<file path="src/rtl/mac_arb_pkg.sv">
// Shared types and default widths for the multiply-add port arbiter.
package mac_arb_pkg;

   typedef enum logic [1:0] {
      ST_IDLE  = 2'd0,
      ST_ISSUE = 2'd1,
      ST_HOLD  = 2'd2
   } state_t;

   localparam int NREQ_DEF = 4;
   localparam int WA_DEF   = 8;
   localparam int WB_DEF   = 8;
   localparam int WS_DEF   = 16;
   localparam int WP_DEF   = 16;

endpackage

</file>
<file path="src/rtl/rr_arbiter.sv">
// Combinational round-robin picker: first set request searching upward
// from the index after i_last_grant, wrapping modulo NREQ.
module rr_arbiter #(
   parameter int NREQ = 4,
   parameter int IW   = (NREQ > 1) ? $clog2(NREQ) : 1
) (
   input  logic [NREQ-1:0] i_req,
   input  logic [IW-1:0]   i_last_grant,
   output logic [NREQ-1:0] o_grant,
   output logic [IW-1:0]   o_grant_idx,
   output logic            o_any
);

   logic [IW-1:0] w_idx;

   always_comb begin
      // NOTE: blocking assignments here so each loop pass sees o_any as left by the previous pass.
      o_grant     = '0;
      o_grant_idx = '0;
      o_any       = 1'b0;
      w_idx       = '0;
      for (int k = 1; k <= NREQ; k++) begin
         w_idx = IW'((int'(i_last_grant) + k) % NREQ);
         if (!o_any && i_req[w_idx]) begin
            o_any          = 1'b1;
            o_grant[w_idx] = 1'b1;
            o_grant_idx    = w_idx;
         end
      end
   end

endmodule

</file>
<file path="src/rtl/mac_port_arbiter.sv">
// Time-shares one combinational multiply-add unit among NREQ requesters:
// accept in IDLE, drive the unit for one ISSUE cycle, hold the result in HOLD.
module mac_port_arbiter
   import mac_arb_pkg::*;
#(
   parameter int NREQ = NREQ_DEF,
   parameter int WA   = WA_DEF,
   parameter int WB   = WB_DEF,
   parameter int WS   = WS_DEF,
   parameter int WP   = WP_DEF
) (
   input  logic             clock,
   input  logic             sclr_n,
   input  logic [NREQ-1:0]  req_valid,
   output logic [NREQ-1:0]  req_ready,
   input  logic [NREQ*WA-1:0] req_a,
   input  logic [NREQ*WB-1:0] req_b,
   input  logic [NREQ*WS-1:0] req_s,
   output logic [NREQ-1:0]  rsp_valid,
   input  logic [NREQ-1:0]  rsp_ready,
   output logic [WP-1:0]    rsp_data,
   output logic [WA-1:0]    mu_dataa,
   output logic [WB-1:0]    mu_datab,
   output logic [WS-1:0]    mu_sum,
   output logic             mu_aclr,
   input  logic [WP-1:0]    mu_result
);

   localparam int IW = (NREQ > 1) ? $clog2(NREQ) : 1;

   state_t          r_state, w_state_nxt;
   logic [IW-1:0]   r_cur, r_last_grant, w_gidx;
   logic [NREQ-1:0] w_grant, w_cur_onehot;
   logic            w_any;
   logic [WA-1:0]   r_a;
   logic [WB-1:0]   r_b;
   logic [WS-1:0]   r_s;
   logic [NREQ-1:0] r_rsp_valid;
   logic [WP-1:0]   r_rsp_data;

   rr_arbiter #(.NREQ(NREQ), .IW(IW)) u_rr (
      .i_req        (req_valid),
      .i_last_grant (r_last_grant),
      .o_grant      (w_grant),
      .o_grant_idx  (w_gidx),
      .o_any        (w_any)
   );

   always_ff @(posedge clock) begin
      // NOTE: non-blocking so every register updates from pre-edge values.
      if (!sclr_n) r_state <= ST_IDLE;
      else         r_state <= w_state_nxt;
   end

   always_comb begin
      // NOTE: defaults first so every path assigns every output and no latch is inferred.
      w_state_nxt = r_state;
      req_ready   = '0;
      case (r_state)
         ST_IDLE: begin
            req_ready = sclr_n ? w_grant : '0;
            if (w_any) w_state_nxt = ST_ISSUE;
         end
         ST_ISSUE: w_state_nxt = ST_HOLD;
         ST_HOLD:  if (rsp_ready[r_cur]) w_state_nxt = ST_IDLE;
         default:  w_state_nxt = ST_IDLE;
      endcase
   end

   assign w_cur_onehot = NREQ'(1) << r_cur;

   always_ff @(posedge clock) begin
      if (!sclr_n) begin
         r_cur        <= '0;
         r_last_grant <= IW'(NREQ - 1);
         r_a          <= '0;
         r_b          <= '0;
         r_s          <= '0;
         r_rsp_valid  <= '0;
         r_rsp_data   <= '0;
      end else begin
         case (r_state)
            ST_IDLE: if (w_any) begin
               r_cur <= w_gidx;
               r_a   <= req_a[w_gidx*WA +: WA];
               r_b   <= req_b[w_gidx*WB +: WB];
               r_s   <= req_s[w_gidx*WS +: WS];
            end
            ST_ISSUE: begin
               r_rsp_data  <= mu_result;
               r_rsp_valid <= w_cur_onehot;
            end
            ST_HOLD: if (rsp_ready[r_cur]) begin
               r_rsp_valid  <= '0;
               r_last_grant <= r_cur;
            end
            default: ;
         endcase
      end
   end

   // Operand registers feed the unit continuously; only the clear tracks ISSUE.
   assign mu_dataa  = r_a;
   assign mu_datab  = r_b;
   assign mu_sum    = r_s;
   assign mu_aclr   = (r_state != ST_ISSUE);
   assign rsp_valid = r_rsp_valid;
   assign rsp_data  = r_rsp_data;

endmodule

</file>
<file path="config.mk">
export PLATFORM = asap7
export DESIGN_NAME = mac_port_arbiter
export DESIGN_NICKNAME = d
export VERILOG_FILES = /design/src/rtl/mac_arb_pkg.sv /design/src/rtl/rr_arbiter.sv /design/src/rtl/mac_port_arbiter.sv
export SDC_FILE = /design/constraint.sdc
export NUM_CORES = 1
export LEC_CHECK = 0
export BUFFER_PORTS_ARGS = -buffer_cell BUFx4_ASAP7_75t_R
export CORE_UTILIZATION = 45
export CORNER = BC
export CTS_BUF_LIST = BUFx8_ASAP7_75t_R
export CTS_CLUSTER_DIAMETER = 10
export CTS_CLUSTER_SIZE = 20
export DETAILED_ROUTE_END_ITERATION = 16
export GPL_TIMING_DRIVEN = 0
export PLACE_DENSITY = 0.81
export SETUP_SLACK_MARGIN = 15.0
export SLEW_MARGIN = 5
export SYNTH_ARGS = -nofsm -noshare
export SYNTH_HDL_FRONTEND = slang
export SYNTH_SLANG_ARGS = --single-unit
</file>
<file path="constraint.sdc">
# times in ps, capacitances in fF
create_clock -name clock -period 180 [get_ports clock]
set_input_delay 36 -clock clock [delete_from_list [all_inputs] [get_ports clock]]
set_output_delay 36 -clock clock [all_outputs]
set_load 2 [all_outputs]
</file>
Word-level counts from Yosys, hierarchy flattened
Index checks and enable logic that the tools add are counted.
{"block": "classes", "n_reduce_logical": 16, "eq_ne": 5, "addsub": 4, "n_mux": 37, "n_shift": 4, "n_lt_le_gt_ge": 9, "bitwise_logic": 3}
{"cell": "$shiftx 32x6->8", "n": 2}
{"cell": "$shiftx 64x7->16", "n": 1}
{"cell": "$mux 4", "n": 7}
{"cell": "$lt 2x3->1 const B", "n": 5}
{"cell": "$mux 1", "n": 13}
{"cell": "$mux 2", "n": 6}
{"cell": "$or 4x4->4", "n": 3}
{"cell": "$bmux 1 s2", "n": 5}
{"cell": "$demux 1 s2", "n": 4}
{"cell": "$ge 2x1->1 const B", "n": 4}
{"cell": "$pmux 4 s2", "n": 1}
{"cell": "$reduce_and 2->1", "n": 4}
{"cell": "$logic_and 1x1->1", "n": 7}
{"cell": "$pmux 2 s3", "n": 1}
{"cell": "$add 2x1->2 const B", "n": 2}
{"cell": "$add 2x2->2 const B", "n": 2}
{"cell": "$ne 2x1->1 const B", "n": 2}
{"cell": "$shl 1x2->4 const A", "n": 1}
{"cell": "$logic_not 1->1", "n": 3}
{"cell": "$eq 2x1->1 const B", "n": 1}
{"cell": "$eq 2x2->1 const B", "n": 1}
{"cell": "$logic_not 2->1", "n": 1}
{"cell": "$ne 2x2->1 const B", "n": 1}
{"cell": "$reduce_bool 2->1", "n": 1}
{"block": "totals", "out_inout_bits": 57, "elab_cells": 86, "regBits": 58, "input_bits": 154}

Longest topological paths before layout
Gate-level depths: netlist of the first run.
{"block": "logic_depth", "depth_word": 15, "depth_mapped": 9, "depth_no_buf": 6}

Modules after synthesis
From an unflattened synthesis of the first run, not the netlist that was laid out.
{"block": "hier_totals", "hier_cells": 517, "hier_area_um2": 57.999}
{"module": "mac_port_arbiter", "n_inst": 1, "area_each_um2": 54.573, "seq_area_each_um2": 16.913, "cells_per_inst": 483}
{"module": "rr_arbiter", "n_inst": 1, "area_each_um2": 3.426, "seq_area_each_um2": 0.000, "cells_per_inst": 34}

Least setup slack after synthesis of the first run
Ideal clock, no wire load.
{"block": "synth_timing", "path_kind": "register to register", "start": "register r_last_grant[1]", "end": "register r_a[0], in the netlist mu_dataa[0]", "slack_ps": -19.1, "n_path_buf": 2, "setup_time_ps": 15.3, "t_required_ps": 164.7, "synth_period_minus_slack_ps": 199.1, "t_arrival_ps": 183.7, "stages_incl_launch_ff": 9, "path_cell_list": "DFFHQNx1 BUFx6f AND2x4 AO21x1 AOI21x1 AND2x4 BUFx2 AO21x1 AO221x1"}
{"block": "synth_via", "elab_chain_len": 14, "word_cells_on_any_way": 28, "classes_between": "4 x add/sub; 1 x shift; 16 x mux; 7 x reduce/logical"}
{"element": "start, declared", "line_no": "mac_port_arbiter.sv:32", "source": "logic [IW-1:0] r_cur, r_last_grant, w_gidx;"}
{"element": "start signal, assigned", "line_no": "mac_port_arbiter.sv:75", "source": "r_last_grant <= IW'(NREQ - 1);"}
{"element": "start signal, assigned", "line_no": "mac_port_arbiter.sv:95", "source": "r_last_grant <= r_cur;"}
{"element": "$add 2x1->2", "line_no": "rr_arbiter.sv:23", "source": "w_idx = IW'((int'(i_last_grant) + k) % NREQ);"}
{"element": "$bmux 1 s2", "line_no": "rr_arbiter.sv:24", "source": "if (!o_any && i_req[w_idx]) begin"}
{"element": "$mux 1 (not written as such)", "line_no": "rr_arbiter.sv:24"}
{"element": "$mux 1", "line_no": "rr_arbiter.sv:24"}
{"element": "$logic_not 1->1", "line_no": "rr_arbiter.sv:24"}
{"element": "$logic_and 1x1->1", "line_no": "rr_arbiter.sv:24"}
{"element": "$mux 1", "line_no": "rr_arbiter.sv:24"}
{"element": "$logic_not 1->1", "line_no": "rr_arbiter.sv:24"}
{"element": "$logic_and 1x1->1", "line_no": "rr_arbiter.sv:24"}
{"element": "$mux 1", "line_no": "rr_arbiter.sv:24"}
{"element": "$logic_not 1->1", "line_no": "rr_arbiter.sv:24"}
{"element": "$logic_and 1x1->1", "line_no": "rr_arbiter.sv:24"}
{"element": "$mux 2 or $mux 1 (tied branches)", "line_no": "rr_arbiter.sv:24"}
{"element": "$shiftx 32x6->8 or $reduce_and 2->1 (tied branches)"}
{"element": "end signal, assigned", "line_no": "mac_port_arbiter.sv:85", "source": "r_a <= req_a[w_gidx*WA +: WA];"}
{"element": "end, declared", "line_no": "mac_port_arbiter.sv:35", "source": "logic [WA-1:0] r_a;"}
Parallel ways exist; a longest one is shown, timed or not. The select of a mux whose other input is x is not followed.
A chain may end at the register's enable or synchronous reset.

Final worst setup path of the first run
{"block": "layout_timing", "start": "register r_state[0]", "end": "output req_ready[2]"}
{"block": "layout_via", "elab_chain_len": 2}
{"element": "start, declared", "line_no": "mac_port_arbiter.sv:31", "source": "state_t r_state, w_state_nxt;"}
{"element": "start signal, assigned", "line_no": "mac_port_arbiter.sv:52", "source": "else r_state <= w_state_nxt;"}
{"element": "$logic_not 2->1", "line_no": "mac_port_arbiter.sv:59", "source": "case (r_state)"}
{"element": "$mux 4", "line_no": "mac_port_arbiter.sv:59"}
{"element": "end, declared", "line_no": "mac_port_arbiter.sv:15", "source": "output logic [NREQ-1:0] req_ready,"}
No other way between the ends.

==> results of run 1 <==
-- routing by layer --
metal	track usage	vias to the layer above	share of wire	wire length (um)
M3	0.2438	527	0.45	842
M6	0	0	0	0
M5	0.05871	0	0.084	156
M2	0.2652	2946	0.32	601
M4	0.04407	151	0.14	257
M1	-	2214	-	-
M7	0	-	0	0
-- path summary, 6_finish.rpt --
path                                              startpoint  cells after the start  slack [ps]                        end
worst min-delay path                               req_a[22]                      3          30   mu_dataa[6]$_SDFFE_PN0P_
worst min register to register     rsp_data[14]$_SDFFE_PN0P_                      2          52  rsp_data[14]$_SDFFE_PN0P_
worst max register to register  r_last_grant[1]$_SDFFE_PN1P_                      8         -22     mu_sum[5]$_SDFFE_PN0P_
worst max-delay path                 r_state[0]$_SDFFE_PN0P_                      5         -26               req_ready[2]
-- worst max-delay path, cell delays in order, from the launching register on --
cell      delay, ps
DFFHQNx1         41
BUFx6f           17
AND3x4           19
OA211x2          26
OA21x2           14
BUFx6f           12
-- kinds of logic (layout without fill, tap and decap cells) --
kind of cell | after synthesis | in the layout | share of synthesized area
flip-flops | 58 | 58 | 0.3055
AND/OR/NAND/NOR | 134 | 134 | 0.2165
buffers and inverters | 102 | 354 | 0.1106
AO/OA/AOI/OAI | 192 | 192 | 0.3674
-- power groups by stage --
stage,clock network (mW),registers [mW],logic [mW]
2_1_floorplan,0,0.630,0.483
3_3_place_gp,0,0.632,0.760
3_5_place_dp,0,0.632,0.767
4_1_cts,0.468,0.619,0.811
5_1_grt,0.484,0.622,0.880
6_report,0.467,0.619,0.851
-- cell type report --
class                      count  area [sq um]  share of cell area
sequential                    58         16.94              0.1967
inverter                      62         2.916             0.03386
buffer                        40         4.214             0.04893
timing repair buffer         236         24.36              0.2829
tap                           80         2.333             0.02709
multi-input combinational    326         33.20              0.3855
clock inverter                 6        0.3937            0.004572
clock buffer                  10         1.750             0.02032
-- sequential cells by signal (all words and copies together) (netlist names) --
name,cells
mu_dataa,8
mu_datab,8
mu_sum,16
r_cur,2
r_last_grant,2
r_state,2
rsp_data,16
rsp_valid,4
-- cell usage after synthesis --
master and count:
OR2x2 3, AOI21x1 4, BUFx6f 4, INVx1 60, BUFx4f 1, INVx3 1, OAI21x1 6, DFFHQNx1 58
OA21x2 53, BUFx3 8, OR3x1 26, AND2x4 3, NOR2x1 6, NAND3x1 1, OA31x2 1, OA211x2 29
AND3x1 60, OAI22x1 1, AO21x2 1, INVx2 1, AND2x2 27, AO32x1 1, BUFx2 27, AND3x2 1
NAND2x1 7, AO221x1 24, AO21x1 72
-- metrics by stage --
stage | hold WS, ps | TNS [ps]
2_1_floorplan | 54.10 | -472.5
3_3_place_gp | 51.06 | -1101
3_5_place_dp | 51.29 | -1177
4_1_cts | 29.48 | -779.7
5_1_grt | 29.49 | -913.7
6_report | 30.17 | -762.5
-- repair_timing --
item | 4_1_cts | 5_1_grt
setup buffers | 17 | 9
pin swaps | 21 | 12
cloned | 1 | 2
gates resized for setup | 36 | 28
setup endpoints to repair | 45 | 55
==> metrics, run 1 <==
status finished, violations left; failing checks negative setup slack; critical path arrival 170 ps; Core Area 119.0 sq um; Post-Synthesis Cell Area 55.36 sq um; Avg Synthesized Cell Area 0.1139 sq um; largest net degree at the start of global routing 11; CTS tree done; leading cell types in the layout, fill and taps excluded BUFx4 (202), AO21x1 (71), INVx1 (56), AND3x1 (56), DFFHQNx1 (56); drt pass-1 iters 4; placed instance count 773; Util after Layout 0.7238; Layout Skew 2.090 ps; clk sinks 58; Synthesized Nets 640; Total Wirelength 1.857 mm; die area 171.4 sq um; Initial Utilization 0.4653; fmax 4.859 GHz; Tcrit/Tclk final 1.143; P_sw 0.5765 mW; nets@finish 887; routed len/inst 2.270 um; Area Growth Syn to Fin 55.54%; worst skew pair latency 40 ps; DIE HEIGHT 13.09 um; Period minus WS final 205.8 ps; most area-hungry cell type in the Yosys netlist DFFHQNx1; Tot GR Track Use 0.1246; # DRC 0; First DRT Iteration DRCs 134; Clock power frac 0.241; io pins 211; cell area power density 22,500 mW/mm^2; share of Yosys cell area claimed by the top area cell type 0.3055; Synth area leaders DFFHQNx1 (31%), AO21x1 (11%), OA21x2 (9.8%); final setup margin -25.80 ps; Final HPWL DP 1.391 mm; IR drop worst, VDD 12,630 uV; DR vias 5,838; CP startpoint kind register; final cell count without fillers 818; root buf cell BUFx8; GP Congestion 0.5609; Hold/Removal Path Class in -> reg; CP max FO 4; vias in the first global route 5,539; Max Cap Viol 0; final instance area 86.11 sq um; Area after DPL 79.14 sq um; Buffers on Ports 207; fillers 636; Max-slew headroom 0.8914; FF+latch count, synth 58; pre-CTS WS -39.11 ps; Num CTS Buffers 9; first-pass GRT wire length 2.708 mm; Die Width 13.09 um; antenna viol nets, final 0; Tightest Pin Transition 34.75 ps; RSZ-0062 raised after global routing true; Post-Synthesis Cells 486; Critical Path RT 144 ps; post-synthesis sequential area ratio 0.3055; Setup Viol. Count Final 40; gr ovfl total 0; H-tree level count 3; cell-internal power 1.360 mW; CP Capture Type output pin; Flop pwr share 0.320; Comb power frac 0.439; proportion of layout cells with a drive suffix above 1 0.5827; cts hold-fix bufs 0; total power 1.937 mW; CTS max path bufs 2; Worst-path clk slew 11 ps; Setup CP Type reg -> out; Cell Rows 40; post-synth cell types 27; Yosys warnings 1; Pleak 60.70 nW; vias per cell 7.137; Final Hold Viols 0; switch share 0.2976; commonest non-fill, non-tap cell in the layout BUFx4; max-slew violation count 0; diodes inserted 0
(Power assumes the default switching activity.)
==> inputs of run 2 (changes only) <==
- CORE_UTILIZATION: 45 -> 53
- PLACE_DENSITY: 0.81 -> 0.89
- RECOVER_POWER: default -> 25
- clock period: 180 -> 240 ps (I/O delays scaled with it)
==> run 2 against run 1 <==
Compared with the run above: the flow now finishes without violations; power down 27%; via count shrank 3.5%; non-clock buffer count shrank 26.
==> metrics, run 2 (synthesized netlist as in run 1, its figures left out) <==
Initial Utilization 0.5459 (was 0.4653); total power 1.409 mW (was 1.937 mW); Area Growth Syn to Fin 47.09% (was 55.54%); first-pass GRT wire length 2.656 mm (was 2.708 mm); RSZ-0062 raised after global routing true (unchanged); IR drop worst, VDD 6500 uV (was 12,630 uV); family with the most delay on the worst path buffers and inverters (was flip-flops); Tcrit/Tclk final 0.9432; total negative slack 0 ps (was -762.5 ps); CP bufs+invs 2 (unchanged); critical path's slowest cell DFFHQNx1 (unchanged); antenna viol nets, final 0 (unchanged); Hold/Removal Path Class in -> reg (unchanged); cell area power density 17,310 mW/mm^2 (was 22,500 mW/mm^2); root buf cell BUFx8 (unchanged); GP Congestion 0.5811 (was 0.5609); diodes inserted 0 (unchanged); Hold Path Cell Cnt 3 (unchanged); Setup CP Type reg -> out (unchanged); Layout Skew 2.374 ps (was 2.090 ps); gr ovfl total 0 (unchanged); nets@finish 861 (was 887); r2r worst-path depth 8 (unchanged); final cell count without fillers 786 (was 818); placed instance count 767 (was 773); r2r setup slk 24 ps (was -22 ps); largest net degree at the start of global routing 13 (was 11); Tot GR Track Use 0.1381 (was 0.1246); crit path cell chain BUFx4 > AND3x4 > OA211x2 > OA21x2 > BUFx4 (was BUFx6f > AND3x4 > OA211x2 > OA21x2 > BUFx6f); CP Capture Type output pin (unchanged); DIE HEIGHT 12.22 um (was 13.09 um); Period minus WS final 226.4 ps; max-slew violation count 0 (unchanged); Hold Crit Start req_s[38] (was req_a[22]); First DRT Iteration DRCs 115 (was 134); Buffers on Ports 207 (unchanged); critical path arrival 178 ps (was 170 ps); Max Cap Viol 0 (unchanged); Pleak 55.12 nW (was 60.70 nW); DR vias 5,632 (was 5,838); Util after Layout 0.8029 (was 0.7238); slowest stage delay, CP 38 ps (was 41 ps); CP dominant cell by count BUFx4 (was BUFx6f); fmax 4.418 GHz; CP max FO 4 (unchanged); # DRC 0 (unchanged); Setup Viol. Count Final 0 (was 40); Max-slew headroom 0.8336 (was 0.8914); Die Width 12.22 um (was 13.09 um); RR Endpoint mu_sum[13]$_SDFFE_PN0P_ (was mu_sum[5]$_SDFFE_PN0P_); Worst-path clk slew 12 ps (was 11 ps); routed len/inst 2.191 um (was 2.270 um); Num CTS Buffers 9 (unchanged); vias per cell 7.165 (was 7.137); CTS tree done (unchanged); Cell Rows 37 (was 40); Reg-to-Reg Start r_last_grant[1]$_SDFFE_PN1P_ (unchanged); H-tree level count 3 (unchanged); Tightest Pin Transition 53.25 ps (was 34.75 ps); vias in the first global route 5,497 (was 5,539); die area 149.3 sq um (was 171.4 sq um); Total Wirelength 1.722 mm (was 1.857 mm); hold path endpoint mu_sum[6]$_SDFFE_PN0P_ (was mu_dataa[6]$_SDFFE_PN0P_); Final Hold Viols 0 (unchanged); worst skew pair latency 40 ps (about the same); Final HPWL DP 1.377 mm (was 1.391 mm); Core Area 101.4 sq um (was 119.0 sq um); Critical Path RT 192 ps (was 144 ps); CP startpoint kind register (unchanged); clk sinks 58 (unchanged); leading cell types in the layout, fill and taps excluded BUFx4 (208), AO21x1 (72), AND3x1 (59), INVx1 (58), DFFHQNx1 (57) (was BUFx4 (202), AO21x1 (71), INVx1 (56), AND3x1 (56), DFFHQNx1 (56)); CTS max path bufs 2 (unchanged); io pins 211 (unchanged); proportion of layout cells with a drive suffix above 1 0.5492 (was 0.5827); commonest non-fill, non-tap cell in the layout BUFx4 (unchanged); drt pass-1 iters 4 (unchanged); status finished clean (was finished, violations left)
==> run 2: cell types whose count changed in the layout (fill, tap and decap cells not counted), sizes merged <==
cell | before | now
BUF | 286 | 259
INV | 68 | 69
==> run 2: cell type report <==
class	instances	area, sq um
plain buffers	40	3.455
flip-flops and latches	58	16.93
inverters	62	2.785
fillers	554	19.99
repair buffers	210	21.37
well taps	74	2.158
multi-input cells	326	32.50
clock buffers	9	1.575
clock inverters	7	0.6561
==> run 2: timing repair <==
| action | 4_1_cts | 5_1_grt |
|---|---|---|
| setup buffers | 3 | 0 |
| resized for setup | 5 | 4 |
| setup endpoints to repair | 4 | 5 |
| pin swaps | 0 | 0 |
| hold buffers | 0 | 0 |
==> run 2: how the worst max path moves through the flow <==
stage | cells after the start | from | end
after global routing | 5 | r_state[0]$_SDFFE_PN0P_ | req_ready[2]
after detailed placement | 7 | req_valid[0] | mu_datab[4]$_SDFFE_PN0P_
final | 5 | r_state[0]$_SDFFE_PN0P_ | req_ready[2]
after CTS | 5 | r_state[0]$_SDFFE_PN0P_ | req_ready[2]
after global placement | 7 | req_valid[0] | mu_dataa[5]$_SDFFE_PN0P_
after floorplan | 8 | req_valid[2] | mu_dataa[1]$_SDFFE_PN0P_
==> run 2: through the flow <==
step / setup slack (ps) / hold slack (ps) / instance area (sq um)
after floorplan: 30.79 / 55.03 / 55.36
after global placement: 11.43 / 51.26 / 78.64
after detailed placement: 8.300 / 51.45 / 78.64
after CTS: 14.40 / 41.03 / 81.36
after global routing: 9.547 / 40.86 / 81.43
final: 13.64 / 41.09 / 81.43
==> run 2: power breakdown <==
| part | switching (mW) | total (mW) | internal [mW] |
|---|---|---|---|
| clock | 0.177 | 0.366 | 0.189 |
| sequential | 0.0172 | 0.463 | 0.446 |
| combinational | 0.245 | 0.580 | 0.335 |
| total | 0.439 | 1.41 | 0.971 |
==> run 2: worst min-delay path: cells and delay by family <==
family          cells  cell delay, ps
buf+inv             1              15
compound gates      2              29
==> run 2: routing by layer <==
layer,global-route usage,vias to the layer above,wire length [um],share of wire
M1,-,2162,-,-
M2,0.2933,2820,546,0.32
M3,0.2675,500,780,0.45
M4,0.04865,150,240,0.14
M5,0.06938,0,154,0.089
M6,0,0,0,0
M7,0,-,0,0
==> inputs of run 3 (changes only) <==
- CORE_UTILIZATION: 53 -> 50
- PLACE_DENSITY: 0.89 -> 0.85
==> run 3 against run 2 <==
Compared with the run above: via count is 0.59% higher; first-iteration DRC count is 17% lower; worst hold slack better by 0.50 ps; power hardly changed; clock power hardly changed; worst setup slack better by 3.1 ps; final cell count is 0.76% higher; global-route usage is 0.54 points lower; register-to-register slack better by 3 ps; critical endpoint unchanged.
==> metrics, run 3 (synthesized netlist as in run 1, its figures left out) <==
critical path's slowest cell DFFHQNx1 (unchanged); max-slew violation count 0 (unchanged); Top Metal Used M5 (unchanged); final cell count without fillers 792 (was 786); CTS max path bufs 2 (unchanged); Layout Skew 2.315 ps (was 2.374 ps); GP Congestion 0.5830 (was 0.5811); routed len/inst 2.213 um (was 2.191 um); Setup CP Type reg -> out (unchanged); RSZ-0062 raised after global routing false (was true); Final Hold Viols 0 (unchanged); r2r setup slk 27 ps (was 24 ps); Die Width 12.52 um (was 12.22 um); crit path cell chain BUFx4 > AND3x4 > OA211x2 > OA21x2 > BUFx4f (was BUFx4 > AND3x4 > OA211x2 > OA21x2 > BUFx4); cts hold-fix bufs 0 (unchanged); r2r worst-path depth 8 (unchanged); Worst-path clk slew 13 ps (was 12 ps); Buffers on Ports 207 (unchanged); Tightest Pin Transition 53.68 ps (was 53.25 ps); DR vias 5,665 (was 5,632); CP Capture Type output pin (unchanged); Final HPWL DP 1.393 mm (was 1.377 mm); nets@finish 865 (was 861); M4 wire len 236 um (was 240 um); total negative slack 0 ps (unchanged); diodes inserted 0 (unchanged); status finished clean (unchanged); vias in the first global route 5,404 (was 5,497); # DRC 0 (unchanged); area occupied by multi-input gates 32.44 sq um (was 32.50 sq um); First DRT Iteration DRCs 96 (was 115); Setup Viol. Count Final 0 (unchanged); worst skew pair latency 40 ps (about the same); antenna viol nets, final 0 (unchanged); Pleak 55.50 nW (was 55.12 nW); Num CTS Buffers 9 (unchanged); vias per cell 7.153 (was 7.165); placed instance count 769 (was 767); Tot GR Track Use 0.1328 (was 0.1381); Initial Utilization 0.5151 (was 0.5459); sequential cell area 16.93 sq um (unchanged); Max Cap Viol 0 (unchanged); M2 wire length 549 um (was 546 um); leading cell types in the layout, fill and taps excluded BUFx4 (207), AO21x1 (72), INVx1 (60), AND3x1 (59), DFFHQNx1 (57) (was BUFx4 (208), AO21x1 (72), AND3x1 (59), INVx1 (58), DFFHQNx1 (57)); Total Wirelength 1.753 mm (was 1.722 mm); root buf cell BUFx8 (unchanged); clk sinks 58 (unchanged); DIE HEIGHT 12.52 um (was 12.22 um); first-pass GRT wire length 2.640 mm (was 2.656 mm); io pins 211 (unchanged); Hold Path Cell Cnt 3 (unchanged); critical path arrival 175 ps (was 178 ps); largest net degree at the start of global routing 13 (unchanged); fillers 612 (was 554); die area 156.8 sq um (was 149.3 sq um); Tcrit/Tclk final 0.9303 (was 0.9432); cell area power density 17,230 mW/mm^2 (was 17,310 mW/mm^2); Period minus WS final 223.3 ps (was 226.4 ps); commonest non-fill, non-tap cell in the layout BUFx4 (unchanged); Max-slew headroom 0.8322 (was 0.8336); proportion of layout cells with a drive suffix above 1 0.5475 (was 0.5492); H-tree level count 3 (unchanged); fmax 4.479 GHz (was 4.418 GHz); CTS tree done (unchanged); slowest stage delay, CP 38 ps (about the same); Critical Path RT 192 ps (about the same); Cell Rows 38 (was 37); gr ovfl total 0 (unchanged); CP startpoint kind register (unchanged); CP max FO 4 (unchanged); drt pass-1 iters 3 (was 4); Core Area 107.5 sq um (was 101.4 sq um); Hold/Removal Path Class in -> reg (unchanged); Area Growth Syn to Fin 47.83% (was 47.09%); IR drop worst, VDD 7457 uV (was 6500 uV); M3 WL post-DR 814 um (was 780 um)
run 3: cell count changes in the layout (fill, tap and decap cells not counted), moves of 2 or more:
| cell | before | now |
|---|---|---|
| INVx3 | 3 | 1 |
| INVx1 | 58 | 60 |
| BUFx3 | 9 | 13 |
| INVx5 | 3 | 1 |
| INVx4 | 1 | 3 |
run 3: worst max-delay path: cells and delay by family (launching register included):
| kind | cells | cell delay [ps] |
|---|---|---|
| flip-flops | 1 | 38 |
| AND/OR/NAND/NOR | 1 | 20 |
| AO/OA/AOI/OAI | 2 | 41 |
| buffers and inverters | 2 | 36 |
run 3: worst paths after layout:
path / from / end
worst min register to register: rsp_data[4]$_SDFFE_PN0P_ / rsp_data[4]$_SDFFE_PN0P_
worst min-delay path: req_s[39] / mu_sum[7]$_SDFFE_PN0P_
worst max register to register: r_last_grant[1]$_SDFFE_PN1P_ / mu_sum[11]$_SDFFE_PN0P_
worst max-delay path: r_state[0]$_SDFFE_PN0P_ / req_ready[2]
run 3: report_power, final:
group          switching [mW]  internal [mW]  total (mW)
registers              0.0171          0.446       0.463
clock network           0.175          0.189       0.364
logic                   0.246          0.337       0.583
total                   0.438          0.972        1.41
run 3: area by class of cell:
type	instances	area share
clock inverter	7	0.008017
clock buffer	9	0.01924
sequential	58	0.2068
buffer	40	0.04222
inverter	62	0.03367
multi-input combinational	326	0.3964
timing repair buffer	214	0.2665
tap	76	0.02708
run 3: layer usage:
layer | GRT usage | up-vias
M1 | - | 2170
M2 | 0.2780 | 2818
M3 | 0.2667 | 521
M4 | 0.04714 | 156
M5 | 0.05924 | 0
M6 | 0 | 0
M7 | 0 | -
run 3: what timing repair did:
item / CTS / global route
setup endpoints to repair: 4 / 3
pin swaps: 0 / 1
setup buffers: 2 / 5
gates resized for setup: 4 / 3
run 3: metrics by stage:
stage / cell area [sq um] / total power, mW / hold slack, ps / utilization / setup WS, ps
2_1_floorplan: 55.36 / 0.8306 / 55.03 / - / 30.79
3_3_place_gp: 78.70 / 1.040 / 51.23 / 0.7322 / 9.879
3_5_place_dp: 78.70 / 1.045 / 51.28 / 0.7322 / 7.248
4_1_cts: 81.25 / 1.406 / 41.67 / 0.7560 / 13.97
5_1_grt: 81.84 / 1.444 / 41.02 / 0.7614 / 12.29
6_report: 81.84 / 1.410 / 41.59 / 0.7614 / 16.73
